### config.mk
export PLATFORM = ihp-sg13g2
export DESIGN_NAME = multi_period_sequencer
export DESIGN_NICKNAME = d
export VERILOG_FILES = /design/src/rtl/multi_period_sequencer_pkg.sv /design/src/rtl/multi_period_decoder.sv /design/src/rtl/multi_period_sequencer.sv
export SDC_FILE = /design/constraint.sdc
export NUM_CORES = 1
export LEC_CHECK = 0
export BUFFER_PORTS_ARGS = -buffer_cell sg13g2_buf_2
export CORE_ASPECT_RATIO = 1.4
export CORE_MARGIN = 35
export CORE_UTILIZATION = 46
export CTS_BUF_LIST = sg13g2_buf_4 sg13g2_buf_8
export DETAILED_ROUTE_END_ITERATION = 16
export PLACE_DENSITY = 0.81
export SYNTH_ARGS = -nofsm -noshare
export SYNTH_HDL_FRONTEND = slang
export SYNTH_HIERARCHICAL = 1
export SYNTH_SLANG_ARGS = --single-unit
### constraint.sdc
create_clock -name clk -period 1.6 [get_ports clk]
set_input_delay 0.24 -clock clk [delete_from_list [all_inputs] [get_ports clk]]
set_output_delay 0.24 -clock clk [all_outputs]
set_load 0.1 [all_outputs]
### src/rtl/multi_period_sequencer_pkg.sv
// Shared definitions for the multi-period control sequencer.
// Holds state codes, instruction classes, opcode/funct encodings, ALU op
// codes, fault causes, the packed control-strobe bundle and a small helper
// that picks the state following an instruction boundary.
package multi_period_sequencer_pkg;

  localparam int STATE_LEN = 3;

  typedef enum logic [STATE_LEN-1:0] {
    STATE_IF    = 3'd0,
    STATE_ID    = 3'd1,
    STATE_EX    = 3'd2,
    STATE_MEM   = 3'd3,
    STATE_WB    = 3'd4,
    STATE_HALT  = 3'd5,
    STATE_FAULT = 3'd6
  } state_e;

  typedef enum logic [2:0] {
    CLS_R    = 3'd0,
    CLS_LW   = 3'd1,
    CLS_SW   = 3'd2,
    CLS_BEQ  = 3'd3,
    CLS_J    = 3'd4,
    CLS_ADDI = 3'd5,
    CLS_ILL  = 3'd6
  } instr_class_e;

  localparam logic [5:0] OP_RTYPE = 6'b000000;
  localparam logic [5:0] OP_LW    = 6'b100011;
  localparam logic [5:0] OP_SW    = 6'b101011;
  localparam logic [5:0] OP_BEQ   = 6'b000100;
  localparam logic [5:0] OP_J     = 6'b000010;
  localparam logic [5:0] OP_ADDI  = 6'b001000;

  localparam logic [5:0] FN_ADD = 6'b100000;
  localparam logic [5:0] FN_SUB = 6'b100010;
  localparam logic [5:0] FN_AND = 6'b100100;
  localparam logic [5:0] FN_OR  = 6'b100101;
  localparam logic [5:0] FN_SLT = 6'b101010;

  localparam logic [3:0] ALU_ADD = 4'd0;
  localparam logic [3:0] ALU_SUB = 4'd1;
  localparam logic [3:0] ALU_AND = 4'd2;
  localparam logic [3:0] ALU_OR  = 4'd3;
  localparam logic [3:0] ALU_SLT = 4'd4;

  localparam logic [1:0] FAULT_NONE    = 2'd0;
  localparam logic [1:0] FAULT_IMEM    = 2'd1;
  localparam logic [1:0] FAULT_ILLEGAL = 2'd2;
  localparam logic [1:0] FAULT_DMEM    = 2'd3;

  // Every datapath strobe/select in one bundle so reset can blank them together.
  typedef struct packed {
    logic imem_req;
    logic ir_we;
    logic pc_we;
    logic rf_rd;
    logic rf_wr;
    logic dmem_req;
    logic dmem_we;
    logic reg_dst;
    logic alu_src;
    logic mem_to_reg;
    logic branch_sel;
    logic jump;
  } ctrl_t;

  localparam ctrl_t CTRL_IDLE = 12'h000;

  // halt_req is only looked at when an instruction has finished.
  function automatic state_e boundary_state(input logic halt_req);
    return halt_req ? STATE_HALT : STATE_IF;
  endfunction

endpackage

### src/rtl/multi_period_decoder.sv
// Combinational instruction decoder.
// Maps opcode/funct to an instruction class, the ALU operation used in EX,
// and an illegal flag (unknown opcode, or R-type with unknown funct).
// Ports:
//   opcode  : opcode field
//   funct   : funct field (only meaningful for R-type)
//   cls     : instruction class
//   alu_op  : ALU operation for EX
//   illegal : instruction not supported
module multi_period_decoder
  import multi_period_sequencer_pkg::*;
#(
  parameter int OPCODE_W = 6,
  parameter int FUNCT_W  = 6,
  parameter int ALU_OP_W = 4
) (
  input  logic [OPCODE_W-1:0] opcode,
  input  logic [FUNCT_W-1:0]  funct,
  output instr_class_e        cls,
  output logic [ALU_OP_W-1:0] alu_op,
  output logic                illegal
);

  // Opcode/funct decode; illegal is the fall-through for anything unknown.
  always_comb begin
    cls     = CLS_ILL;
    alu_op  = ALU_OP_W'(ALU_ADD);
    illegal = 1'b1;
    case (opcode)
      OPCODE_W'(OP_RTYPE): begin
        cls     = CLS_R;
        illegal = 1'b0;
        case (funct)
          FUNCT_W'(FN_ADD): alu_op = ALU_OP_W'(ALU_ADD);
          FUNCT_W'(FN_SUB): alu_op = ALU_OP_W'(ALU_SUB);
          FUNCT_W'(FN_AND): alu_op = ALU_OP_W'(ALU_AND);
          FUNCT_W'(FN_OR):  alu_op = ALU_OP_W'(ALU_OR);
          FUNCT_W'(FN_SLT): alu_op = ALU_OP_W'(ALU_SLT);
          default: begin
            cls     = CLS_ILL;
            illegal = 1'b1;
          end
        endcase
      end
      OPCODE_W'(OP_LW):   begin cls = CLS_LW;   illegal = 1'b0; end
      OPCODE_W'(OP_SW):   begin cls = CLS_SW;   illegal = 1'b0; end
      OPCODE_W'(OP_BEQ):  begin cls = CLS_BEQ;  illegal = 1'b0; alu_op = ALU_OP_W'(ALU_SUB); end
      OPCODE_W'(OP_J):    begin cls = CLS_J;    illegal = 1'b0; end
      OPCODE_W'(OP_ADDI): begin cls = CLS_ADDI; illegal = 1'b0; end
      default: begin
        cls     = CLS_ILL;
        illegal = 1'b1;
      end
    endcase
  end

endmodule

### src/rtl/multi_period_sequencer.sv
// Multi-cycle control sequencer for the multi-period CPU datapath.
// Walks IF/ID/EX/MEM/WB with variable-latency memory handshakes and a
// wait-cycle timeout, parks in HALT at instruction boundaries on request,
// and locks into FAULT on illegal instructions or memory timeouts.
// Optional macro MULTI_PERIOD_PERF_CNT_EN adds retired-instruction and
// stall-cycle counters; without it those ports are constant 0.
// Ports:
//   clk, rst (async, active-low)
//   opcode, funct, zero, imem_ack, dmem_ack, halt_req : inputs
//   state                                            : current state code
//   imem_req..jump                                   : datapath strobes/selects
//   alu_op                                           : ALU operation
//   busy, fault, fault_code                          : status
//   instr_retired, stall_cycles                      : performance counters
module multi_period_sequencer
  import multi_period_sequencer_pkg::*;
#(
  parameter int OPCODE_W    = 6,
  parameter int FUNCT_W     = 6,
  parameter int ALU_OP_W    = 4,
  parameter int MEM_TIMEOUT = 15
) (
  input  logic                 clk,
  input  logic                 rst,
  input  logic [OPCODE_W-1:0]  opcode,
  input  logic [FUNCT_W-1:0]   funct,
  input  logic                 zero,
  input  logic                 imem_ack,
  input  logic                 dmem_ack,
  input  logic                 halt_req,
  output logic [STATE_LEN-1:0] state,
  output logic                 imem_req,
  output logic                 ir_we,
  output logic                 pc_we,
  output logic                 regfile_read_en,
  output logic                 regfile_write_en,
  output logic                 dmem_req,
  output logic                 dmem_we,
  output logic                 reg_dst,
  output logic                 alu_src,
  output logic                 mem_to_reg,
  output logic                 branch_sel,
  output logic                 jump,
  output logic [ALU_OP_W-1:0]  alu_op,
  output logic                 busy,
  output logic                 fault,
  output logic [1:0]           fault_code,
  output logic [31:0]          instr_retired,
  output logic [31:0]          stall_cycles
);

  // Last wait count that may still be followed by another wait cycle.
  localparam logic [7:0]          TIMEOUT_LAST = 8'(MEM_TIMEOUT - 1);
  localparam logic [ALU_OP_W-1:0] ALU_OP_ADD   = ALU_OP_W'(ALU_ADD);

  state_e              state_q, state_d;
  instr_class_e        cls_q, cls_d, dec_cls_s;
  logic [ALU_OP_W-1:0] alu_op_q, alu_op_d, dec_alu_op_s, alu_op_s;
  logic                dec_illegal_s;
  logic [7:0]          wait_q, wait_d;
  logic [1:0]          fault_code_q, fault_code_d;
  ctrl_t               ctrl_s, ctrl_gated_s;

  multi_period_decoder #(
    .OPCODE_W (OPCODE_W),
    .FUNCT_W  (FUNCT_W),
    .ALU_OP_W (ALU_OP_W)
  ) u_decoder (
    .opcode  (opcode),
    .funct   (funct),
    .cls     (dec_cls_s),
    .alu_op  (dec_alu_op_s),
    .illegal (dec_illegal_s)
  );

  // State, latched instruction class/ALU op, ack wait counter and fault cause.
  always_ff @(posedge clk or negedge rst) begin
    if (!rst) begin
      state_q      <= STATE_IF;
      cls_q        <= CLS_R;
      alu_op_q     <= ALU_OP_ADD;
      wait_q       <= 8'd0;
      fault_code_q <= FAULT_NONE;
    end else begin
      state_q      <= state_d;
      cls_q        <= cls_d;
      alu_op_q     <= alu_op_d;
      wait_q       <= wait_d;
      fault_code_q <= fault_code_d;
    end
  end

  // Next-state and control-strobe decode.
  always_comb begin
    state_d      = state_q;
    cls_d        = cls_q;
    alu_op_d     = alu_op_q;
    wait_d       = wait_q;
    fault_code_d = fault_code_q;
    ctrl_s       = CTRL_IDLE;
    alu_op_s     = ALU_OP_ADD;
    case (state_q)
      STATE_IF: begin
        ctrl_s.imem_req = 1'b1;
        // An ack on the timeout cycle is checked first, so it wins.
        if (imem_ack) begin
          ctrl_s.ir_we = 1'b1;
          state_d      = STATE_ID;
        end else if (wait_q == TIMEOUT_LAST) begin
          state_d      = STATE_FAULT;
          fault_code_d = FAULT_IMEM;
        end else begin
          wait_d = wait_q + 8'd1;
        end
      end
      STATE_ID: begin
        ctrl_s.rf_rd = 1'b1;
        cls_d        = dec_cls_s;
        alu_op_d     = dec_alu_op_s;
        if (dec_illegal_s) begin
          state_d      = STATE_FAULT;
          fault_code_d = FAULT_ILLEGAL;
        end else if (dec_cls_s == CLS_J) begin
          ctrl_s.jump  = 1'b1;
          ctrl_s.pc_we = 1'b1;
          state_d      = boundary_state(halt_req);
        end else begin
          state_d = STATE_EX;
        end
      end
      STATE_EX: begin
        alu_op_s       = alu_op_q;
        ctrl_s.alu_src = (cls_q == CLS_LW) || (cls_q == CLS_SW) || (cls_q == CLS_ADDI);
        case (cls_q)
          CLS_BEQ: begin
            ctrl_s.pc_we      = 1'b1;
            ctrl_s.branch_sel = zero;
            state_d           = boundary_state(halt_req);
          end
          CLS_LW, CLS_SW: state_d = STATE_MEM;
          default:        state_d = STATE_WB;
        endcase
      end
      STATE_MEM: begin
        ctrl_s.dmem_req = 1'b1;
        ctrl_s.dmem_we  = (cls_q == CLS_SW);
        if (dmem_ack) begin
          if (cls_q == CLS_SW) begin
            ctrl_s.pc_we = 1'b1;
            state_d      = boundary_state(halt_req);
          end else begin
            state_d = STATE_WB;
          end
        end else if (wait_q == TIMEOUT_LAST) begin
          state_d      = STATE_FAULT;
          fault_code_d = FAULT_DMEM;
        end else begin
          wait_d = wait_q + 8'd1;
        end
      end
      STATE_WB: begin
        ctrl_s.rf_wr      = 1'b1;
        ctrl_s.pc_we      = 1'b1;
        ctrl_s.reg_dst    = (cls_q == CLS_R);
        ctrl_s.mem_to_reg = (cls_q == CLS_LW);
        state_d           = boundary_state(halt_req);
      end
      STATE_HALT: begin
        if (halt_req) begin
          state_d = STATE_HALT;
        end else begin
          state_d = STATE_IF;
        end
      end
      STATE_FAULT: state_d = STATE_FAULT;
      default: begin
        // Unused encoding: treat as corruption and lock up.
        state_d      = STATE_FAULT;
        fault_code_d = FAULT_ILLEGAL;
      end
    endcase
    if (state_d != state_q) begin
      wait_d = 8'd0;
    end else begin
      wait_d = wait_d;
    end
  end

  // Reset blanks every strobe immediately, even though IF would request a fetch.
  assign ctrl_gated_s = rst ? ctrl_s : CTRL_IDLE;

  assign state            = state_q;
  assign imem_req         = ctrl_gated_s.imem_req;
  assign ir_we            = ctrl_gated_s.ir_we;
  assign pc_we            = ctrl_gated_s.pc_we;
  assign regfile_read_en  = ctrl_gated_s.rf_rd;
  assign regfile_write_en = ctrl_gated_s.rf_wr;
  assign dmem_req         = ctrl_gated_s.dmem_req;
  assign dmem_we          = ctrl_gated_s.dmem_we;
  assign reg_dst          = ctrl_gated_s.reg_dst;
  assign alu_src          = ctrl_gated_s.alu_src;
  assign mem_to_reg       = ctrl_gated_s.mem_to_reg;
  assign branch_sel       = ctrl_gated_s.branch_sel;
  assign jump             = ctrl_gated_s.jump;
  assign alu_op           = rst ? alu_op_s : ALU_OP_ADD;
  assign busy             = (state_q != STATE_HALT) && (state_q != STATE_FAULT);
  assign fault            = (state_q == STATE_FAULT);
  assign fault_code       = fault_code_q;

`ifdef MULTI_PERIOD_PERF_CNT_EN
  logic [31:0] instr_retired_q, stall_cycles_q;
  logic        stall_s;

  assign stall_s = ((state_q == STATE_IF)  && !imem_ack) ||
                   ((state_q == STATE_MEM) && !dmem_ack);

  // Retired-instruction and ack-stall counters, free-running with wrap.
  always_ff @(posedge clk or negedge rst) begin
    if (!rst) begin
      instr_retired_q <= 32'd0;
      stall_cycles_q  <= 32'd0;
    end else begin
      if (ctrl_gated_s.pc_we) begin
        instr_retired_q <= instr_retired_q + 32'd1;
      end
      if (stall_s) begin
        stall_cycles_q <= stall_cycles_q + 32'd1;
      end
    end
  end

  assign instr_retired = instr_retired_q;
  assign stall_cycles  = stall_cycles_q;
`else
  assign instr_retired = 32'd0;
  assign stall_cycles  = 32'd0;
`endif

endmodule

==> impl_metrics.csv, run 1 <==
group,metric,value,unit
outcome,status,"finished with violations",
outcome,violations,"negative setup slack",
logic_synthesis,ys_types,36,
floorplanning,core,0.00726,mm2
sta,min_period,1.88,ns
floorplanning,rows,26,
logic_synthesis,ys_seq_area_share,27.7,%
sta,fin_crit_sh,117,%
placed_design,hpwl,8890,um
grt,grt_pass1_wl,14800,um
final_layout,nets,387,
sta,drv_fanout,0,
setup_path,r2r_slack,0.21,ns
placed_design,pre_cts_slack,-0.304,ns
setup_path,max_stage_delay,0.18,ns
final_layout,fin_util,66.9,%
setup_path,critPathKind,"input port to output port",
floorplanning,ios,105,
setup_path,r2r_start,"state[1]",
drt,drt_iter0_drc,139,
logic_synthesis,syn_avg_cell_area,13.1,um2
sta,finalHoldViolCount,0,
clock_network,clock_path_buffers,2,
clock_network,root_buffer,"buf_4",
drt,wl_per_cell,28.5,um
placed_design,place_inst,344,
grt,antenna_found_initial,0,
logic_synthesis,synth_area_leaders,"dfrbpq_1, buf_1, nor4_2",
power_and_ir_drop,leakage,0.187,uW
setup_path,worstSetupStartpointType,"input port",
power_and_ir_drop,ir_worst_vdd,6.27,mV
sta,setup_viol,5,
clock_network,clkTransAtPathRegs,0.05,ns
sta,worst_pin_slew,0.279,ns
logic_synthesis,netlist_area,0.00354,mm2
drt,routed_wirelength,10500,um
grt,grt_pass1_vias,1907,
setup_path,rr_endpoint,"wait_q[5]",
clock_network,cts_sinks,20,
sta,slew_headroom,88.9,%
drt,drc,0,
logic_synthesis,synth_top_area_share,27.7,%
final_layout,mostFrequentLayoutCells,"tielo, buf_1, buf_2",
clock_network,cts.htree.levels,2,
setup_path,crit_buf_inv,4,
floorplanning,fp.dieW,144,um
final_layout,finalNonFillerCells,370,
job,maxCapViolations,0,
drt,vias,1980,
floorplanning,nWellTaps,0,
floorplanning,die_h,174,um
grt,gr-total-overflow,0,
sta,skew,0.00559,ns
setup_path,cp_slowest_cell,"nor4_2",
setup_path,cp.required,1.36,ns
logic_synthesis,ys_ff_latch,20,
clock_network,cts_tree,"built",
sta,worst_slack,-0.277,ns
floorplanning,dieArea,0.0251,mm2
drt,postRouteAntennaNets,0,
final_layout,layout_commonest_cell,"tielo",
clock_network,cts_made_buffers,5,
final_layout,diodes,0,
final_layout,drive_above_1_share,25.4,%
grt,grt_usage,5.39,%
setup_path,worstPathCellList,"buf_16 > nor2_2 > nand3b_1 > nor4_2 > buf_1 > o21ai_1 > nor4_2 > a22oi_1 > or2_1 > a221oi_1 > buf_2 > buf_16",
drt,vias_per_cell,5.35,
clock_network,clk_latency,0.19,ns
sta,rsz0062_at_grt,"yes",
final_layout,synthToLayoutAreaGrowth,37.2,%
grt,grt_max_degree,9,
setup_path,critPathCaptureType,"output port",
sta,drv_slew,0,
min_path,hold_path_class,"input port to async pin",
setup_path,ff2ff_path_depth,6,
setup_path,worstPathArrival,1.64,ns
power_and_ir_drop,cellPowerDensity,595,mW/mm2
sta,fmax,0.533,GHz
logic_synthesis,netlist_instances,271,
floorplanning,start_util,48.8,%
placed_design,place_congestion,0.587,
setup_path,crit_family,"simple AND/OR/NAND/NOR gates",
logic_synthesis,synth_top_area_cell,"dfrbpq_1",
logic_synthesis,yosysWarnings,4,
setup_path,cp_max_fo,2,
drt,drtPass1Iterations,4,
power_and_ir_drop,power,2890,uW
placed_design,port_buffers,40,
sta,hold_slack,0.290,ns
## through the flow
step | TNS [ns] | area [um2]
detailed placement | -2.43 | 4550
finish | -0.522 | 4860
global route | -1.44 | 4860
floorplan | -1.16 | 4060
global placement | -1.62 | 4550
CTS | -0.990 | 4780
## what timing repair did
item                                   CTS  global route
endpoints found under the hold margin    0             0
cloned                                   0             0
setup buffers                           17             4
pin swaps                               14            11
resized for setup                        4             6
hold buffers                             0             0
setup endpoints to repair               10            15
## power by group
part / internal, uW / switching (uW)
Clock: 121 / 119
Combinational: 477 / 1290
Sequential: 828 / 61.1
Total: 1430 / 1470
## sequential cells by signal, indices dropped and copies added, names as in the netlist
| name | count |
|---|---|
| fault_code | 2 |
| alu_op_q | 4 |
| wait_q | 8 |
| cls_q | 3 |
| state | 3 |
## Yosys cell counts (all sizes together)
| master | count |
|---|---|
| o21ai | 9 |
| nand2 | 11 |
| nor4 | 19 |
| inv | 16 |
| nor3 | 15 |
| mux2 | 9 |
| nor2 | 18 |
| and4 | 1 |
| nand2b | 4 |
| xnor2 | 3 |
| or3 | 5 |
| or2 | 7 |
| buf | 72 |
| dfrbpq | 20 |
| xor2 | 9 |
| a22oi | 6 |
| nor2b | 4 |
| tielo | 2 |
| and3 | 1 |
| a21oi | 6 |
| nand4 | 3 |
| a221oi | 4 |
| nand3 | 7 |
| a21o | 2 |
| or4 | 4 |
| and2 | 10 |
| nand3b | 4 |
## cell families (layout without fill, tap and decap cells)
logic type,Yosys count,after routing,synth area share [%]
AND/OR/NAND/NOR,113,113,35.3
buffers and inverters,88,124,19.0
AO/OA/AOI/OAI,27,27,8.03
flip-flops,20,20,27.7
XOR/XNOR,12,12,4.92
multiplexers,9,9,4.66
other,2,65,0.410
## layout make-up
cell class	instances	area, um2
Inverter	16	90.7
Multi-Input combinational cell	161	1950
Clock buffer	5	72.6
Tie cell	65	472
Sequential cell	20	985
Fill cell	363	2400
Clock inverter	3	16.3
Timing Repair Buffer	100	1280
## how the worst max path moves through the flow
stage / startpoint / endpoint / slack [ns] / cells past startpoint
after floorplan: funct[1] / pc_we / -0.73 / 8
after global placement: funct[1] / pc_we / -0.23 / 11
after detailed placement: opcode[0] / pc_we / -0.30 / 11
after CTS: funct[1] / pc_we / -0.29 / 14
after global routing: opcode[4] / pc_we / -0.36 / 12
final: opcode[4] / pc_we / -0.28 / 12
## metal layers
layer / track usage (%) / vias up / routed length [um]
Metal1: - / 1018 / -
Metal2: 13.5 / 896 / 5670
Metal3: 8.58 / 66 / 4580
Metal4: 0 / 0 / 286
Metal5: 0 / - / 0
Note: power is estimated with default switching activity, not from simulation.
==> inputs of run 2 (changes only) <==
- SKIP_CTS_REPAIR_TIMING: not set -> 1
==> impl_metrics.csv, run 2 (synthesized netlist as in run 1, its figures left out) <==
group,metric,value,unit
power_and_ir_drop,p_comb_share,60.8,%
power_and_ir_drop,sequentialPowerShare,30.9,%
job,maxCapViolations,0,
placed_design,placed_area,0.00455,mm2
clock_network,cts_tree,"built",
final_layout,fin_util,65.7,%
power_and_ir_drop,switchingPower,1460,uW
drt,vias_per_cell,5.35,
floorplanning,ios,105,
drt,drc,0,
drt,drtPass1Iterations,4,
setup_path,critPathCaptureType,"output port",
final_layout,nets,377,
drt,wl_per_cell,28.2,um
setup_path,r2r_start,"state[2]",
clock_network,clk_latency,0.19,ns
placed_design,place_congestion,0.587,
setup_path,startpoint,"funct[1]",
grt,gr-total-overflow,0,
grt,grt_pass1_wl,14200,um
clock_network,root_buffer,"buf_4",
placed_design,port_buffers,40,
min_path,hold_path_class,"input port to async pin",
outcome,violations,"negative setup slack",
final_layout,synthToLayoutAreaGrowth,34.7,%
sta,setup_viol,11,
sta,finalHoldViolCount,0,
power_and_ir_drop,p_int,1420,uW
sta,skew,0.00505,ns
final_layout,fillers,377,
sta,drv_slew,0,
final_layout,diodes,0,
floorplanning,fp.dieW,144,um
grt,grt_usage,5.19,%
power_and_ir_drop,clockPowerShare,8.3,%
sta,worst_pin_slew,0.281,ns
grt,antenna_found_initial,0,
floorplanning,nWellTaps,0,
final_layout,top_regs,"wait_q (8), alu_op_q (4)",
placed_design,hpwl,8890,um
drt,routed_wirelength,10100,um
floorplanning,core,0.00726,mm2
drt,postRouteAntennaNets,0,
drt,vias,1927,
outcome,status,"finished with violations",
power_and_ir_drop,cellPowerDensity,605,mW/mm2
grt,grt_max_degree,9,
sta,slew_headroom,88.8,%
clock_network,cts.htree.levels,2,
grt,grt_pass1_vias,1851,
sta,min_period,1.93,ns
drt,drt_iter0_drc,112,
setup_path,worstPathArrival,1.69,ns
clock_network,cts_sinks,20,
sta,drv_fanout,0,
sta,fmax,0.518,GHz
clock_network,cts_made_buffers,5,
sta,rsz0062_at_grt,"yes",
setup_path,critPathKind,"input port to output port",
power_and_ir_drop,leakage,0.190,uW
floorplanning,rows,26,
power_and_ir_drop,switching_share,50.8,%
setup_path,cp.required,1.36,ns
final_layout,fin_area,0.00477,mm2
sta,fin_crit_sh,121,%
power_and_ir_drop,ir_worst_vdd,3.53,mV
final_layout,mostFrequentLayoutCells,"tielo, buf_1, buf_2",
setup_path,cp_max_fo,3,
final_layout,regMostFlops,"wait_q",
floorplanning,dieArea,0.0251,mm2
final_layout,drive_above_1_share,25.8,%
floorplanning,die_h,174,um
clock_network,clkTransAtPathRegs,0.05,ns
clock_network,clock_path_buffers,2,
final_layout,layout_commonest_cell,"tielo",
setup_path,worstSetupStartpointType,"input port",
sta,worst_slack,-0.329,ns
final_layout,largest_register_ffs,8,
floorplanning,start_util,48.8,%
-- run 2: cell types whose count changed in the layout (fill, tap and decap cells not counted) --
cell     delta
buf_1      -10
buf_2       +1
buf_8       -1
nand2_1     +1
nand2_2     -1
-- run 2: metal layers --
| layer | global-route usage [%] | wire (um) | part of all wire, % | up-vias |
|---|---|---|---|---|
| Metal4 | 0 | 372 | 3.7 | 0 |
| Metal5 | 0 | 0 | 0 | - |
| Metal2 | 12.8 | 5210 | 51 | 853 |
| Metal1 | - | - | - | 999 |
| Metal3 | 8.44 | 4550 | 45 | 75 |
-- run 2: worst paths after layout --
kind | end | slack, ns | cells after the start
worst min-delay path | state[0] | 0.29 | 1
worst max register to register | fault_code[1] | 0.22 | 7
min in group clk | fault_code[0] | 0.29 | 2
max in group asynchronous | wait_q[4] | 1.02 | 2
worst min register to register | fault_code[0] | 0.29 | 2
worst max-delay path | pc_we | -0.33 | 12
-- run 2: stage by stage --
stage | hold WS, ns | std cells | worst slack (ns) | setup TNS [ns] | total power (uW)
2_1_floorplan | 0.298 | 334 | -0.725 | -1.16 | 2310
3_3_place_gp | 0.283 | 344 | -0.232 | -1.62 | 2570
3_5_place_dp | 0.284 | 344 | -0.304 | -2.43 | 2610
4_1_cts | 0.290 | 352 | -0.311 | -0.706 | 2840
5_1_grt | 0.290 | 360 | -0.400 | -1.66 | 3010
6_report | 0.290 | 360 | -0.329 | -0.861 | 2880
-- run 2: power by group through the flow --
stage	logic [uW]	registers, uW	clock network [uW]
after global routing	1850	897	265
after CTS	1710	887	242
after floorplan	1210	1100	0
after detailed placement	1710	896	0
final	1750	891	241
after global placement	1680	892	0
-- run 2: worst max-delay path, stage by stage --
cell      delay [ns]
buf_16          0.05
mux2_1          0.14
a21o_1          0.12
nor4_2          0.19
buf_1           0.12
a21oi_2         0.04
nor4_2          0.19
a22oi_1         0.10
or2_1           0.13
a221oi_1        0.14
buf_2           0.13
buf_16          0.09
-- run 2: layout make-up --
cell class	count	area (um2)	share of cell area, %
clock buffers	5	72.6	1.52
clock inverters	3	16.3	0.342
inverters	16	90.7	1.90
multi-input cells	161	1950	40.8
flip-flops and latches	20	985	20.6
tie cells	65	472	9.89
repair buffers	90	1190	24.9
==> inputs of run 3 (changes only) <==
- CORE_UTILIZATION: 46 -> 44
- MAX_ROUTING_LAYER: not set -> Metal4
- PLACE_DENSITY: 0.81 -> 0.8
- SYNTH_HIERARCHICAL: 1 -> not set
==> impl_metrics.csv, run 3 <==
group,metric,value,unit
setup_path,r2r_start,"state[0]",
grt,metal4_usage,0,%
setup_path,critPathKind,"register to output port",
drt,postRouteAntennaNets,0,
drt,drt_iter0_drc,123,
logic_synthesis,synth-main-ff-cell,"dfrbpq_1",
floorplanning,fp.dieW,142,um
setup_path,cp.required,1.36,ns
drt,drtPass1Iterations,4,
clock_network,root_buffer,"buf_4",
clock_network,cts.htree.levels,2,
sta,fin_crit_sh,89.9,%
sta,slew_headroom,87.2,%
sta,setup_viol,0,
final_layout,synthToLayoutAreaGrowth,21.6,%
logic_synthesis,synth_top_area_cell,"dfrbpq_1",
setup_path,critPathCaptureType,"output port",
drt,routed_wirelength,8910,um
grt,grt_use_metal2,11.8,%
drt,vias,1563,
logic_synthesis,netlist_area,0.00318,mm2
sta,worst_pin_slew,0.321,ns
setup_path,ff2ff_path_depth,7,
grt,gr-total-overflow,0,
setup_path,cp_slowest_cell,"and4_1",
grt,metal3_usage,8.27,%
clock_network,clkTransAtPathRegs,0.04,ns
logic_synthesis,ys_top_cells_by_count,"buf_1, dfrbpq_1, nand2_1, nor3_1, nor2_1",
grt,grt_pass1_vias,1636,
floorplanning,die_h,171,um
min_path,hold_path_class,"register to register",
clock_network,cts_sinks,19,
placed_design,place_congestion,0.739,
grt,grt_pass1_wl,12500,um
power_and_ir_drop,ir_worst_vdd,4.61,mV
setup_path,crit_buf_inv,1,
setup_path,cp_max_fo,7,
final_layout,largest_register_ffs,8,
drt,drc,0,
sta,finalHoldViolCount,0,
logic_synthesis,yosysMostFrequentCell,"buf_1",
final_layout,fin_util,57.2,%
clock_network,cts_made_buffers,5,
logic_synthesis,netlist_instances,260,
grt,grt_usage,6.82,%
final_layout,regMostFlops,"wait_q",
final_layout,drive_above_1_share,20.1,%
floorplanning,rows,25,
min_path,min_to,"alu_op_q[1]",
logic_synthesis,ys_types,36,
sta,drv_fanout,0,
job,maxCapViolations,0,
floorplanning,core,0.00676,mm2
sta,skew,0.00178,ns
setup_path,worstPathArrival,1.20,ns
setup_path,max_stage_delay,0.26,ns
setup_path,r2r_slack,0.20,ns
floorplanning,ios,105,
drt,vias_per_cell,4.98,
logic_synthesis,synth_top_area_share,29.3,%
sta,min_period,1.44,ns
logic_synthesis,syn_avg_cell_area,12.2,um2
logic_synthesis,yosysWarnings,1,
floorplanning,dieArea,0.0242,mm2
logic_synthesis,ys_seq_area_share,29.3,%
setup_path,worstSetupStartpointType,"register",
clock_network,cts_tree,"built",
final_layout,diodes,0,
min_path,min_from,"alu_op_q[1]",
outcome,status,"finished clean",
grt,antenna_found_initial,0,
setup_path,rr_endpoint,"wait_q[7]",
power_and_ir_drop,leakage,0.200,uW
final_layout,mostFrequentLayoutCells,"tielo, buf_2, nand2_1",
sta,rsz0062_at_grt,"no",
sta,hold_slack,0.284,ns
min_path,whs_path_depth,2,
setup_path,crit_family,"simple AND/OR/NAND/NOR gates",
placed_design,port_buffers,39,
floorplanning,start_util,47.1,%
placed_design,placed_area,0.00378,mm2
final_layout,nets,331,
sta,drv_slew,0,
drt,wl_per_cell,28.4,um
logic_synthesis,synth_area_leaders,"dfrbpq_1, buf_1, nor3_1",
clock_network,clk_latency,0.18,ns
final_layout,fin_area,0.00387,mm2
final_layout,layout_commonest_cell,"tielo",
setup_path,worstPathCellList,"nand2b_1 > nor2_1 > and4_1 > buf_16",
sta,fmax,0.695,GHz
grt,grt.busiest_layer,"Metal2",
floorplanning,nWellTaps,0,
grt,grt_max_degree,9,
clock_network,clock_path_buffers,2,
power_and_ir_drop,cellPowerDensity,626,mW/mm2
placed_design,hpwl,7910,um
logic_synthesis,ys_ff_latch,19,
==> run 3: worst min-delay path, cell delays in order (launching register included) <==
cell,delay (ns)
dfrbpq_1,0.18
nand2_1,0.03
o21ai_1,0.04
==> run 3: worst max path at each step <==
stage	to	cells after the start	slack [ns]	start
after floorplan	pc_we	5	-0.27	state[1]
after global placement	wait_q[3]	8	0.14	opcode[4]
after detailed placement	wait_q[4]	8	0.08	opcode[4]
after CTS	branch_sel	4	0.13	state[2]
after global routing	wait_q[7]	6	0.04	wait_q[2]
final	branch_sel	4	0.16	state[2]
==> run 3: kinds of logic after synthesis <==
family,Yosys count,share of synthesized area (%)
other,1,0.228
xor gates and xnor gates,13,5.93
AOI/OAI and AO/OA,30,9.69
buffers and inverters,82,20.8
muxes,3,1.71
and+or+nand+nor,112,32.4
DFF,19,29.3
==> run 3: report_power, final <==
part	switching [uW]	internal, uW
combinational	1010	350
clock	107	120
sequential	84.2	748
==> run 3: area by class of cell <==
cell class / instances / area [um2]
Multi-Input combinational cell: 158 / 1630
Inverter: 10 / 59.9
Sequential cell: 19 / 936
Clock inverter: 3 / 16.3
Tie cell: 65 / 472
Timing Repair Buffer: 54 / 682
Clock buffer: 5 / 72.6
Fill cell: 392 / 2890
==> run 3: routing by layer <==
layer,wire length [um],part of all wire (%)
Metal3,4040,45
Metal4,137,1.5
Metal5,0,0
Metal2,4730,53
==> run 3: through the flow <==
step                      total power (uW)  setup TNS (ns)  worst slack (ns)  std cells
after floorplan                       2000          -0.606            -0.267        324
after global placement                2180               0             0.139        306
after detailed placement              2190               0            0.0815        306
after CTS                             2410               0             0.128        314
after global routing                  2540               0            0.0425        314
final                                 2420               0             0.161        314
